`config.mk`:
```
export PLATFORM = asap7
export DESIGN_NAME = aes_sideload_guard
export DESIGN_NICKNAME = d
export VERILOG_FILES = /design/src/rtl/aes_sideload_guard.sv
export SDC_FILE = /design/constraint.sdc
export NUM_CORES = 1
export LEC_CHECK = 0
export ABC_AREA = 1
export BUFFER_PORTS_ARGS = -buffer_cell BUFx2_ASAP7_75t_R
export CAP_MARGIN = 20
export CORE_ASPECT_RATIO = 0.75
export CORE_MARGIN = 1
export CORE_UTILIZATION = 52
export CORNER = TC
export DETAILED_ROUTE_END_ITERATION = 7
export PLACE_DENSITY_LB_ADDON = 0.3
export SLEW_MARGIN = 20
export SYNTH_ARGS = -nofsm -noshare
export SYNTH_HDL_FRONTEND = slang
export SYNTH_SLANG_ARGS = --single-unit
```
`constraint.sdc`:
```
# times in ps, capacitances in fF
create_clock -name clk_i -period 380 [get_ports clk_i]
set_input_delay 19 -clock clk_i [delete_from_list [all_inputs] [get_ports clk_i]]
set_output_delay 19 -clock clk_i [all_outputs]
set_load 10 [all_outputs]
```
`src/rtl/aes_sideload_guard.sv`:
```
// Sideload key guard between keymgr and aes_core: forwards key pushes one cycle
// later and blocks forwarding once the same unmasked key repeats too often.
module aes_sideload_guard #(
  parameter int KeyWidth     = 128,
  parameter int RepeatThresh = 16,
  parameter int IdleCycles   = 1024,
  parameter int CntW         = $clog2(RepeatThresh + 1)
) (
  input  logic                clk_i,
  input  logic                rst_i,
  input  logic                key_valid_i,
  input  logic [KeyWidth-1:0] key_share0_i,
  input  logic [KeyWidth-1:0] key_share1_i,
  input  logic                clear_i,
  output logic                key_valid_o,
  output logic [KeyWidth-1:0] key_share0_o,
  output logic [KeyWidth-1:0] key_share1_o,
  output logic                alert_o,
  output logic [CntW-1:0]     repeat_cnt_o,
  output logic [15:0]         blocked_cnt_o
);

  localparam int IdleW = $clog2(IdleCycles + 1);

  typedef enum logic [1:0] {
    IDLE    = 2'd0,
    TRACK   = 2'd1,
    BLOCKED = 2'd2
  } state_e;

  state_e              state_r;
  logic [KeyWidth-1:0] last_key_r;
  logic [IdleW-1:0]    idle_cnt_r;
  logic [KeyWidth-1:0] key_s;
  logic                match_s;
  logic                rep_full_s;
  logic                idle_done_s;
  logic                blk_sat_s;

  assign key_s       = key_share0_i ^ key_share1_i;
  assign match_s     = (key_s == last_key_r);
  assign rep_full_s  = (repeat_cnt_o == CntW'(RepeatThresh));
  assign idle_done_s = (idle_cnt_r == IdleW'(IdleCycles - 1));
  assign blk_sat_s   = (blocked_cnt_o == 16'hFFFF);

  // Guard FSM with registered forwarding path, counters and sticky alert.
  always_ff @(posedge clk_i) begin
    if (rst_i) begin
      state_r       <= IDLE;
      last_key_r    <= '0;
      idle_cnt_r    <= '0;
      key_valid_o   <= 1'b0;
      key_share0_o  <= '0;
      key_share1_o  <= '0;
      alert_o       <= 1'b0;
      repeat_cnt_o  <= '0;
      blocked_cnt_o <= 16'h0000;
    end else begin
      key_valid_o <= 1'b0;
      if (clear_i) begin
        // A push coincident with clear is handled as the first push from IDLE.
        alert_o       <= 1'b0;
        repeat_cnt_o  <= '0;
        idle_cnt_r    <= '0;
        blocked_cnt_o <= 16'h0000;
        if (key_valid_i) begin
          key_valid_o  <= 1'b1;
          key_share0_o <= key_share0_i;
          key_share1_o <= key_share1_i;
          last_key_r   <= key_s;
          state_r      <= TRACK;
        end else begin
          state_r <= IDLE;
        end
      end else begin
        case (state_r)
          IDLE: begin
            if (key_valid_i) begin
              key_valid_o  <= 1'b1;
              key_share0_o <= key_share0_i;
              key_share1_o <= key_share1_i;
              last_key_r   <= key_s;
              repeat_cnt_o <= '0;
              idle_cnt_r   <= '0;
              state_r      <= TRACK;
            end else begin
              state_r <= IDLE;
            end
          end
          TRACK: begin
            if (key_valid_i) begin
              idle_cnt_r <= '0;
              if (!match_s) begin
                key_valid_o  <= 1'b1;
                key_share0_o <= key_share0_i;
                key_share1_o <= key_share1_i;
                last_key_r   <= key_s;
                repeat_cnt_o <= '0;
              end else if (!rep_full_s) begin
                key_valid_o  <= 1'b1;
                key_share0_o <= key_share0_i;
                key_share1_o <= key_share1_i;
                repeat_cnt_o <= repeat_cnt_o + CntW'(1);
              end else begin
                state_r <= BLOCKED;
                alert_o <= 1'b1;
                if (!blk_sat_s) begin
                  blocked_cnt_o <= blocked_cnt_o + 16'd1;
                end else begin
                  blocked_cnt_o <= blocked_cnt_o;
                end
              end
            end else if (idle_done_s) begin
              // Long silence: forget the repeat history.
              state_r      <= IDLE;
              repeat_cnt_o <= '0;
              idle_cnt_r   <= '0;
            end else begin
              idle_cnt_r <= idle_cnt_r + IdleW'(1);
            end
          end
          BLOCKED: begin
            alert_o <= 1'b1;
            if (key_valid_i && !blk_sat_s) begin
              blocked_cnt_o <= blocked_cnt_o + 16'd1;
            end else begin
              blocked_cnt_o <= blocked_cnt_o;
            end
          end
          default: begin
            state_r <= IDLE;
          end
        endcase
      end
    end
  end

endmodule

```
==> results of run 1 <==
-- per-stage QoR --
stage / setup TNS [ps] / power, mW
2_1_floorplan: 0 / 2.48
3_3_place_gp: -6028 / 2.83
3_5_place_dp: -5755 / 2.84
4_1_cts: -2190 / 4.03
5_1_grt: -12771 / 4.16
6_report: -3456 / 4.07
-- routing by layer --
metal	global-route usage, %	vias to the layer above
M1	-	12600
M2	33.2	18000
M3	32.1	2289
M4	3.73	423
M5	2.59	0
M6	0	0
M7	0	-
-- sequential cells by signal, indices dropped and copies added, names as in the netlist --
| register | count |
|---|---|
| alert_o | 1 |
| state_r | 2 |
| key_share1_o | 128 |
| idle_cnt_r | 11 |
| key_valid_o | 1 |
| repeat_cnt_o | 5 |
| last_key_r | 128 |
| blocked_cnt_o | 16 |
| key_share0_o | 128 |
-- power groups by stage --
stage	clock (mW)	combinational, mW	sequential [mW]
6_report	1.07	1.56	1.44
5_1_grt	1.10	1.61	1.44
4_1_cts	1.07	1.52	1.44
3_5_place_dp	0	1.36	1.48
3_3_place_gp	0	1.35	1.48
2_1_floorplan	0	0.993	1.48
-- cells by family (layout without fill, tap and decap cells) --
family          after synthesis  after routing  synth area share, %
buf+inv                     513           2264                 8.88
flops                       420            420                 30.6
compound gates              704            704                 22.3
simple gates                819            819                 23.4
xor+xnor                    369            369                 14.8
-- final cells by class --
type	instances	area, um^2	area share (%)
multi-input combinational	1892	243	44.0
clock inverter	9	0.787	0.142
clock buffer	34	9.90	1.79
tap	221	6.44	1.17
timing repair buffer	1900	156	28.2
inverter	321	14.2	2.57
sequential	420	122	22.2
-- worst min-delay path, stage by stage --
cell and delay [ps]:
BUFx2 13, BUFx2 19, XOR2x2 29, BUFx3 18, NOR2x1 10, AOI211x1 10
-- cell usage after synthesis, types with 24 or more instances --
| master | number |
|---|---|
| AOI21x1 | 283 |
| AND2x2 | 40 |
| NOR2x1 | 303 |
| BUFx3 | 24 |
| INVx1 | 319 |
| BUFx6f | 34 |
| NAND3x1 | 265 |
| XNOR2x2 | 106 |
| AOI211x1 | 128 |
| DFFHQNx1 | 420 |
| BUFx2 | 106 |
| NAND2x1 | 173 |
| OAI21x1 | 278 |
| XOR2x2 | 250 |
-- how the worst max path moves through the flow --
stage	start	end	depth (start not counted)
3_3_place_gp	key_share1_i[105]	key_share1_o[105]	15
3_5_place_dp	key_share1_i[105]	key_share0_o[117]	15
6_report	last_key_r[76]	key_share1_o[125]	14
4_1_cts	last_key_r[105]	key_share0_o[0]	15
2_1_floorplan	blocked_cnt_o[0]	blocked_cnt_o[9]	15
5_1_grt	last_key_r[105]	key_share1_o[125]	14
-- timing repair --
action | CTS | global route
endpoints found under the setup margin | 339 | 402
pin swaps | 4 | 7
hold endpoints to repair | 393 | 44
cloned | 5 | 4
setup buffers | 8 | 5
hold buffers | 785 | 88
==> flow_metrics.tcl, run 1 <==
set metrics [dict create \
    final_cells 4797 \
    cp_common_cell "NOR2x1" \
    synth-async-reset-ratio_pct 0 \
    p_comb_share_pct 38.4 \
    violations "setup timing" \
    dp_slack_ps -29.7 \
    max-vdd-ir-drop_mv 5.17 \
    swShare_pct 34.7 \
    ys_types 33 \
    p_int_mw 2.66 \
    r2r-start "last_key_r[76]" \
    wl_m2_mm 4.00 \
    start_util_pct 52.7 \
    r2r_end "key_share1_o[125]" \
    hold_viol 0 \
    final_cell_mix "1,410 x BUFx2, 420 x DFFHQNx1, 396 x BUFx3" \
    cpMaxStageDelayCell "DFFHQNx1" \
    finClkSkew_ps 12.6 \
    worstHoldPathType "input pin to flip-flop" \
    coreArea_um2 760 \
    cts_tree "built" \
    die_area_um2 886 \
    p_switching_mw 1.41 \
    crit_type "flip-flop to flip-flop" \
    cts_root_buf "BUFx8" \
    track_usage_pct 14.8 \
    dp.final_hpwl_mm 7.53 \
    tightest_slew_ps 238 \
    min_period_ps 403 \
    synth_top_area_cell "DFFHQNx1" \
    timing.fmax_ghz 2.48 \
    wl_mm 11.6 \
    ios 539 \
    fin_area_um2 553 \
    place_inst 3859 \
    total_leakage_power_nw 455 \
    grt_setup_unrepaired "yes" \
    hold_depth 6 \
    yosys-top-cells-area "DFFHQNx1 31%, NAND3x1 11%, XOR2x2 10%, AOI21x1 8.2%, OAI21x1 8.1%" \
    p_clk_share_pct 26.2 \
    cp.arrival_ps 479 \
    worstPathBufferInverterCount 3 \
    die_w_um 34.0 \
    syn_nets 3085 \
    min-delay-start "key_share0_i[125]" \
    final_nets 4819 \
    power.density_nw_per_um2 7360 \
    reg2regPathDepth 14 \
    yosys.area.top_type_share_pct 30.6 \
    clk_path_buf_depth 3 \
    crit_path_max_incr_delay_ps 57 \
    cp-start-kind "flip-flop" \
    synth_seq_cells 420 \
    final_common_cell "BUFx2" \
    dpl_cell_area_um2 471 \
    min_to "last_key_r[125]" \
    cp-end-kind "flip-flop" \
    slew_headroom_pct 25.6 \
    grt_pass1_vias 31600 \
    route.detailed.drc 0 \
    status "finished, violations left" \
    diodes 0 \
    syn_to_final_growth_pct 38.2 \
    htreeDepth 1 \
    netlist_instances 2825 \
    m4WireLength_mm 1.21 \
    dr_wl_m3_mm 5.94 \
    wl_per_cell_um 2.41 \
    drv_slew 0 \
    hold_ws_ps 5.98 \
    globalplace.congestion 0.595 \
    drt_pass1_iterations 5 \
    row_count 88 \
    crit_path_cell_trace "INVx1, XOR2x1, NOR2x1, NAND2x1, NOR2x1, NAND2x1, NOR2x1, NAND2x1, NOR2x1, AOI21x1, BUFx10, BUFx12f, OAI21x1, AOI21x1" \
    worst_slack_ps -22.9 \
    synth-main-ff-cell "DFFHQNx1" \
    gr-total-overflow 0 \
    ys_seq_area_share_pct 30.6 \
    avgSynthCellArea_um2 0.142 \
    grt_pass1_wl_mm 17.0 \
    critPathTopFamily "simple AND/OR/NAND/NOR gates" \
    insertion_delay_ps 100 \
    drtAntennaViolNets 0 \
    cp_data_required_time_ps 456 \
    fill_cells 3057 \
    syn-cell-area_um2 400 \
    vias 33300 \
    crit_path_max_fanout 15 \
    finalSetupViolations 327 \
    cts.sinks 420 \
    io_buffers 538 \
    reg2reg_setup_slack_ps -23 \
    via_per_inst 6.94 \
    dr.max_layer_used "M5" \
    die_h_um 26.0 \
    cts_made_buffers 24 \
    fin_crit_sh_pct 106 \
    finish.utilization_pct 72.8 \
    maxCapViolCount 0 \
    grt_max_degree 98 \
    ys_warn_count 1 \
    clk_pin_slew_ps 20 \
    layout-drive-gt1-share_pct 51.9 \
    power_frac_seq_pct 35.4 \
    first_iter_violations 467 \
]
Power figures use the tool's default switching activity.
==> run 2, diff against run 1 <==
--- a/config.mk
+++ b/config.mk
@@ -14,6 +14,7 @@
 export CORNER = TC
 export DETAILED_ROUTE_END_ITERATION = 7
 export PLACE_DENSITY_LB_ADDON = 0.3
+export SKIP_CTS_REPAIR_TIMING = 1
 export SLEW_MARGIN = 20
 export SYNTH_ARGS = -nofsm -noshare
 export SYNTH_HDL_FRONTEND = slang
==> flow_metrics.tcl, run 2 (synthesis results as in run 1) <==
set metrics [dict create \
    status "finished, violations left" \
    violations "hold timing, slew limit, setup timing" \
    finalSetupViolations 345 \
    dp.final_hpwl_mm 7.53 \
    cp-end-kind "flip-flop" \
    endpoint "key_share1_o[78]" \
    grt_pass1_wl_mm 14.5 \
    reg_top3 "key_share0_o: 128 flops, key_share1_o: 128 flops, last_key_r: 128 flops" \
    grt_busiest_layer "M2" \
    syn_to_final_growth_pct 36.7 \
    clk_path_buf_depth 3 \
    cp_data_required_time_ps 466 \
    cts_root_buf "BUFx8" \
    p_int_mw 2.65 \
    power.density_nw_per_um2 7410 \
    wl_per_cell_um 2.40 \
    cts.sinks 420 \
    grt_max_degree 98 \
    ios 539 \
    grt_pass1_vias 26900 \
    track_usage_pct 12.7 \
    dpl_cell_area_um2 471 \
    timing.fmax_ghz 2.46 \
    hold_viol 33 \
    cts_made_buffers 24 \
    worstSetupStartpoint "last_key_r[76]" \
    swShare_pct 34.6 \
    crit_type "flip-flop to flip-flop" \
    via_per_inst 6.94 \
    die_w_um 34.0 \
    m4_usage_pct 3.68 \
    globalplace.congestion 0.595 \
    drtAntennaViolNets 0 \
    m3_usage_pct 25.1 \
    vias 32700 \
    row_count 88 \
    gr-total-overflow 0 \
    wl_mm 11.3 \
    diodes 0 \
    tightest_slew_ps 416 \
    grt_setup_unrepaired "yes" \
    fin_area_um2 547 \
    fill_cells 3165 \
    final_cell_mix "1,324 x BUFx2, 420 x DFFHQNx1, 392 x BUFx3" \
    cp.arrival_ps 492 \
    worstHoldPathType "input pin to flip-flop" \
    ff_latch_area_um2 122 \
    place_inst 3859 \
    r2r_end "key_share1_o[78]" \
    p_comb_share_pct 38.2 \
    fin_crit_sh_pct 107 \
    route.detailed.drc 0 \
    maxCapViolCount 0 \
    crit_path_max_fanout 14 \
    p_clk_share_pct 26.3 \
    cp-start-kind "flip-flop" \
    slew_headroom_pct -30.0 \
    tns_ps -4300 \
    p_switching_mw 1.40 \
    multi_input_area_um2 244 \
    insertion_delay_ps 100 \
    io_buffers 538 \
    start_util_pct 52.7 \
    coreArea_um2 760 \
    reg2reg_setup_slack_ps -26 \
    die_h_um 26.0 \
    worst_slack_ps -26.1 \
    reg2regPathDepth 15 \
    final_nets 4734 \
    drt_pass1_iterations 6 \
    max-vdd-ir-drop_mv 4.91 \
    final_common_cell "BUFx2" \
    die_area_um2 886 \
    htreeDepth 1 \
    power_frac_seq_pct 35.6 \
    dp_slack_ps -29.7 \
    gr-usage-m2_pct 30.3 \
    total_leakage_power_nw 449 \
    min_period_ps 406 \
    clk_pin_slew_ps 19 \
    drv_slew 48 \
    final_cells 4712 \
    cts_tree "built" \
    first_iter_violations 454 \
    finClkSkew_ps 12.1 \
    hold_ws_ps -24.9 \
    r2r-start "last_key_r[76]" \
    layout-drive-gt1-share_pct 51.0 \
]
## run 2: worst min-delay path by stage
stage / start / to / slack, ps / depth (start not counted)
finish: key_share1_i[120] / key_share1_o[120] / -25 / 5
detailed placement: key_share0_i[58] / key_share0_o[58] / 44 / 3
floorplan: key_share0_i[0] / key_share0_o[0] / 22 / 2
CTS: key_share1_i[74] / key_share1_o[74] / -67 / 3
global placement: key_share0_i[37] / key_share0_o[37] / 44 / 3
global route: key_share0_i[100] / key_share0_o[100] / -28 / 5
## run 2: layer usage
metal | up-vias | part of all wire (%) | wire (um)
M7 | - | 0 | 0
M4 | 406 | 10 | 1160
M3 | 2163 | 51 | 5760
M6 | 0 | 0 | 0
M5 | 4 | 3.6 | 407
M1 | 12400 | - | -
M2 | 17700 | 35 | 3990
## run 2: worst max-delay path, stage by stage, from the launching register on
cell      delay (ps)
DFFHQNx1          57
INVx1             18
XOR2x1            31
NOR2x1            22
AND2x2            26
NAND2x1           13
NOR2x1            14
NAND2x1           20
NOR2x2            18
NAND2x2           14
OAI21x1           18
BUFx3             34
BUFx6f            27
BUFx6f            29
NAND3x1           23
AOI21x1           15
## run 2: final cells by class
cell class / count / share of cell area (%)
Multi-Input combinational cell: 1892 / 44.5
Clock buffer: 34 / 1.81
Timing Repair Buffer: 1815 / 27.4
Sequential cell: 420 / 22.4
Clock inverter: 9 / 0.144
Tap cell: 221 / 1.18
Inverter: 321 / 2.59
## run 2: power by group through the flow
stage	Clock (mW)	Sequential, mW	Combinational (mW)
floorplan	0	1.48	0.993
finish	1.07	1.44	1.55
global placement	0	1.48	1.35
global route	1.10	1.44	1.59
CTS	1.07	1.44	1.37
detailed placement	0	1.48	1.36
## run 2: per-stage QoR
| stage | util (%) | total power [mW] | hold slack, ps |
|---|---|---|---|
| after floorplan | - | 2.48 | 21.9 |
| after global placement | 62.0 | 2.83 | 43.5 |
| after detailed placement | 62.0 | 2.84 | 44.1 |
| after CTS | 63.4 | 3.88 | -67.0 |
| after global routing | 72.0 | 4.14 | -27.9 |
| final | 72.0 | 4.05 | -24.9 |
==> run 3, diff against run 2 <==
--- a/config.mk
+++ b/config.mk
@@ -13,7 +13,8 @@
 export CORE_UTILIZATION = 52
 export CORNER = TC
 export DETAILED_ROUTE_END_ITERATION = 7
-export PLACE_DENSITY_LB_ADDON = 0.3
+export HOLD_SLACK_MARGIN = 5.0
+export PLACE_DENSITY = 0.9
 export SKIP_CTS_REPAIR_TIMING = 1
 export SLEW_MARGIN = 20
 export SYNTH_ARGS = -nofsm -noshare
==> flow_metrics.tcl, run 3 (synthesis results as in run 1) <==
set metrics [dict create \
    status "finished, violations left" \
    violations "hold timing, setup timing" \
    route.detailed.drc 0 \
    fin_area_um2 537 \
    cts_tree "built" \
    maxCapViolCount 0 \
    ff_latch_area_um2 122 \
    final_common_cell "BUFx2" \
    cts_root_buf "BUFx8" \
    vias 33400 \
    drv_slew 0 \
    hold_ws_ps -39.8 \
    grt_pass1_vias 25800 \
    insertion_delay_ps 98 \
    cp_common_cell "NOR2x1" \
    tightest_slew_ps 287 \
    slew_headroom_pct 10.4 \
    cpMaxStageDelayCell "DFFHQNx1" \
    final_cell_mix "1,309 x BUFx2, 420 x DFFHQNx1, 352 x BUFx3" \
    cts_made_buffers 23 \
    dpl_cell_area_um2 465 \
    track_usage_pct 12.2 \
    crit_path_max_incr_delay_ps 61 \
    power_mw 4.04 \
    final_nets 4644 \
    crit_path_max_fanout 24 \
    crit_path_cell_trace "INVx1, XOR2x2, NOR2x1, AND2x2, NAND2x1, NOR2x1, NAND2x1, NOR2x1, NAND2x2, OAI21x1, BUFx10, BUFx10, NAND3x1, AOI21x1" \
    row_count 88 \
    cp.arrival_ps 496 \
    cp-start-kind "flip-flop" \
    drt_pass1_iterations 6 \
    finClkSkew_ps 12.8 \
    die_h_um 26.0 \
    drtAntennaViolNets 0 \
    fill_cells 2830 \
    reg_top3 "key_share0_o: 128 flops, key_share1_o: 128 flops, last_key_r: 128 flops" \
    clk_path_buf_depth 3 \
    die_w_um 34.0 \
    first_iter_violations 442 \
    cp-end-kind "flip-flop" \
    diodes 0 \
    finish.utilization_pct 70.7 \
    worstHoldPathType "input pin to flip-flop" \
    worst_slack_ps -31.1 \
    htreeDepth 1 \
    crit_type "flip-flop to flip-flop" \
    layout-drive-gt1-share_pct 50.0 \
    fin_crit_sh_pct 108 \
    finalSetupViolations 376 \
    multi_input_area_um2 244 \
    min_period_ps 411 \
    cp_data_required_time_ps 465 \
    wl_mm 12.1 \
    total_leakage_power_nw 436 \
    grt_setup_unrepaired "yes" \
    hold_viol 59 \
    max-vdd-ir-drop_mv 5.14 \
    grt_pass1_wl_mm 13.9 \
    wl_per_cell_um 2.63 \
    grt_max_degree 82 \
    coreArea_um2 760 \
    clk_pin_slew_ps 20 \
    io_buffers 538 \
    ios 539 \
    syn_to_final_growth_pct 34.2 \
    power.density_nw_per_um2 7530 \
    via_per_inst 7.22 \
    gr-total-overflow 0 \
    cts.sinks 420 \
    timing.fmax_ghz 2.43 \
    dp.final_hpwl_mm 7.23 \
    start_util_pct 52.7 \
    die_area_um2 886 \
    dp_slack_ps -18.1 \
    globalplace.congestion 0.581 \
]
==> run 3: layout make-up <==
| type | count | area share, % |
|---|---|---|
| Sequential cell | 420 | 22.8 |
| Inverter | 321 | 2.64 |
| Tap cell | 221 | 1.20 |
| Timing Repair Buffer | 1726 | 26.0 |
| Multi-Input combinational cell | 1892 | 45.4 |
| Clock buffer | 36 | 1.89 |
| Clock inverter | 5 | 0.0896 |
==> run 3: per-stage QoR <==
stage | cells | hold slack (ps) | setup TNS [ps]
final | 4621 | -39.8 | -4962
after CTS | 3837 | -66.2 | -1132
after global placement | 3796 | 43.3 | -1998
after global routing | 4621 | -44.6 | -8439
after floorplan | 2825 | 21.9 | 0
after detailed placement | 3796 | 43.9 | -2725
==> run 3: worst paths after layout <==
check                    start           endpoint  slack, ps  cells after the start
max             last_key_r[57]   key_share0_o[37]        -31                     14
max reg2reg     last_key_r[57]   key_share0_o[37]        -31                     14
min reg2reg  blocked_cnt_o[15]  blocked_cnt_o[15]         56                      1
min           key_share0_i[95]   key_share0_o[95]        -40                      4
==> run 3: worst max-delay path: cells and delay by family (launching register included) <==
| family | cells | cell delay (ps) |
|---|---|---|
| AND/OR/NAND/NOR | 8 | 151 |
| flip-flops | 1 | 61 |
| AO/OA/AOI/OAI | 2 | 38 |
| buffers and inverters | 3 | 86 |
| XOR/XNOR | 1 | 41 |
==> run 3: power breakdown <==
part	switching [mW]	internal [mW]	total, mW
Sequential	0.0494	1.39	1.44
Clock	0.504	0.572	1.08
Combinational	0.867	0.659	1.53
==> run 3: metal layers <==
| metal | part of all wire (%) | vias up | wire [um] | track usage [%] |
|---|---|---|---|---|
| M1 | - | 12200 | - | - |
| M2 | 32 | 17900 | 3900 | 29.9 |
| M3 | 51 | 2662 | 6240 | 23.6 |
| M4 | 11 | 558 | 1340 | 3.21 |
| M5 | 5.2 | 10 | 634 | 2.86 |
| M6 | 0.016 | 8 | 2 | 0 |
| M7 | 0.16 | - | 19 | 0 |
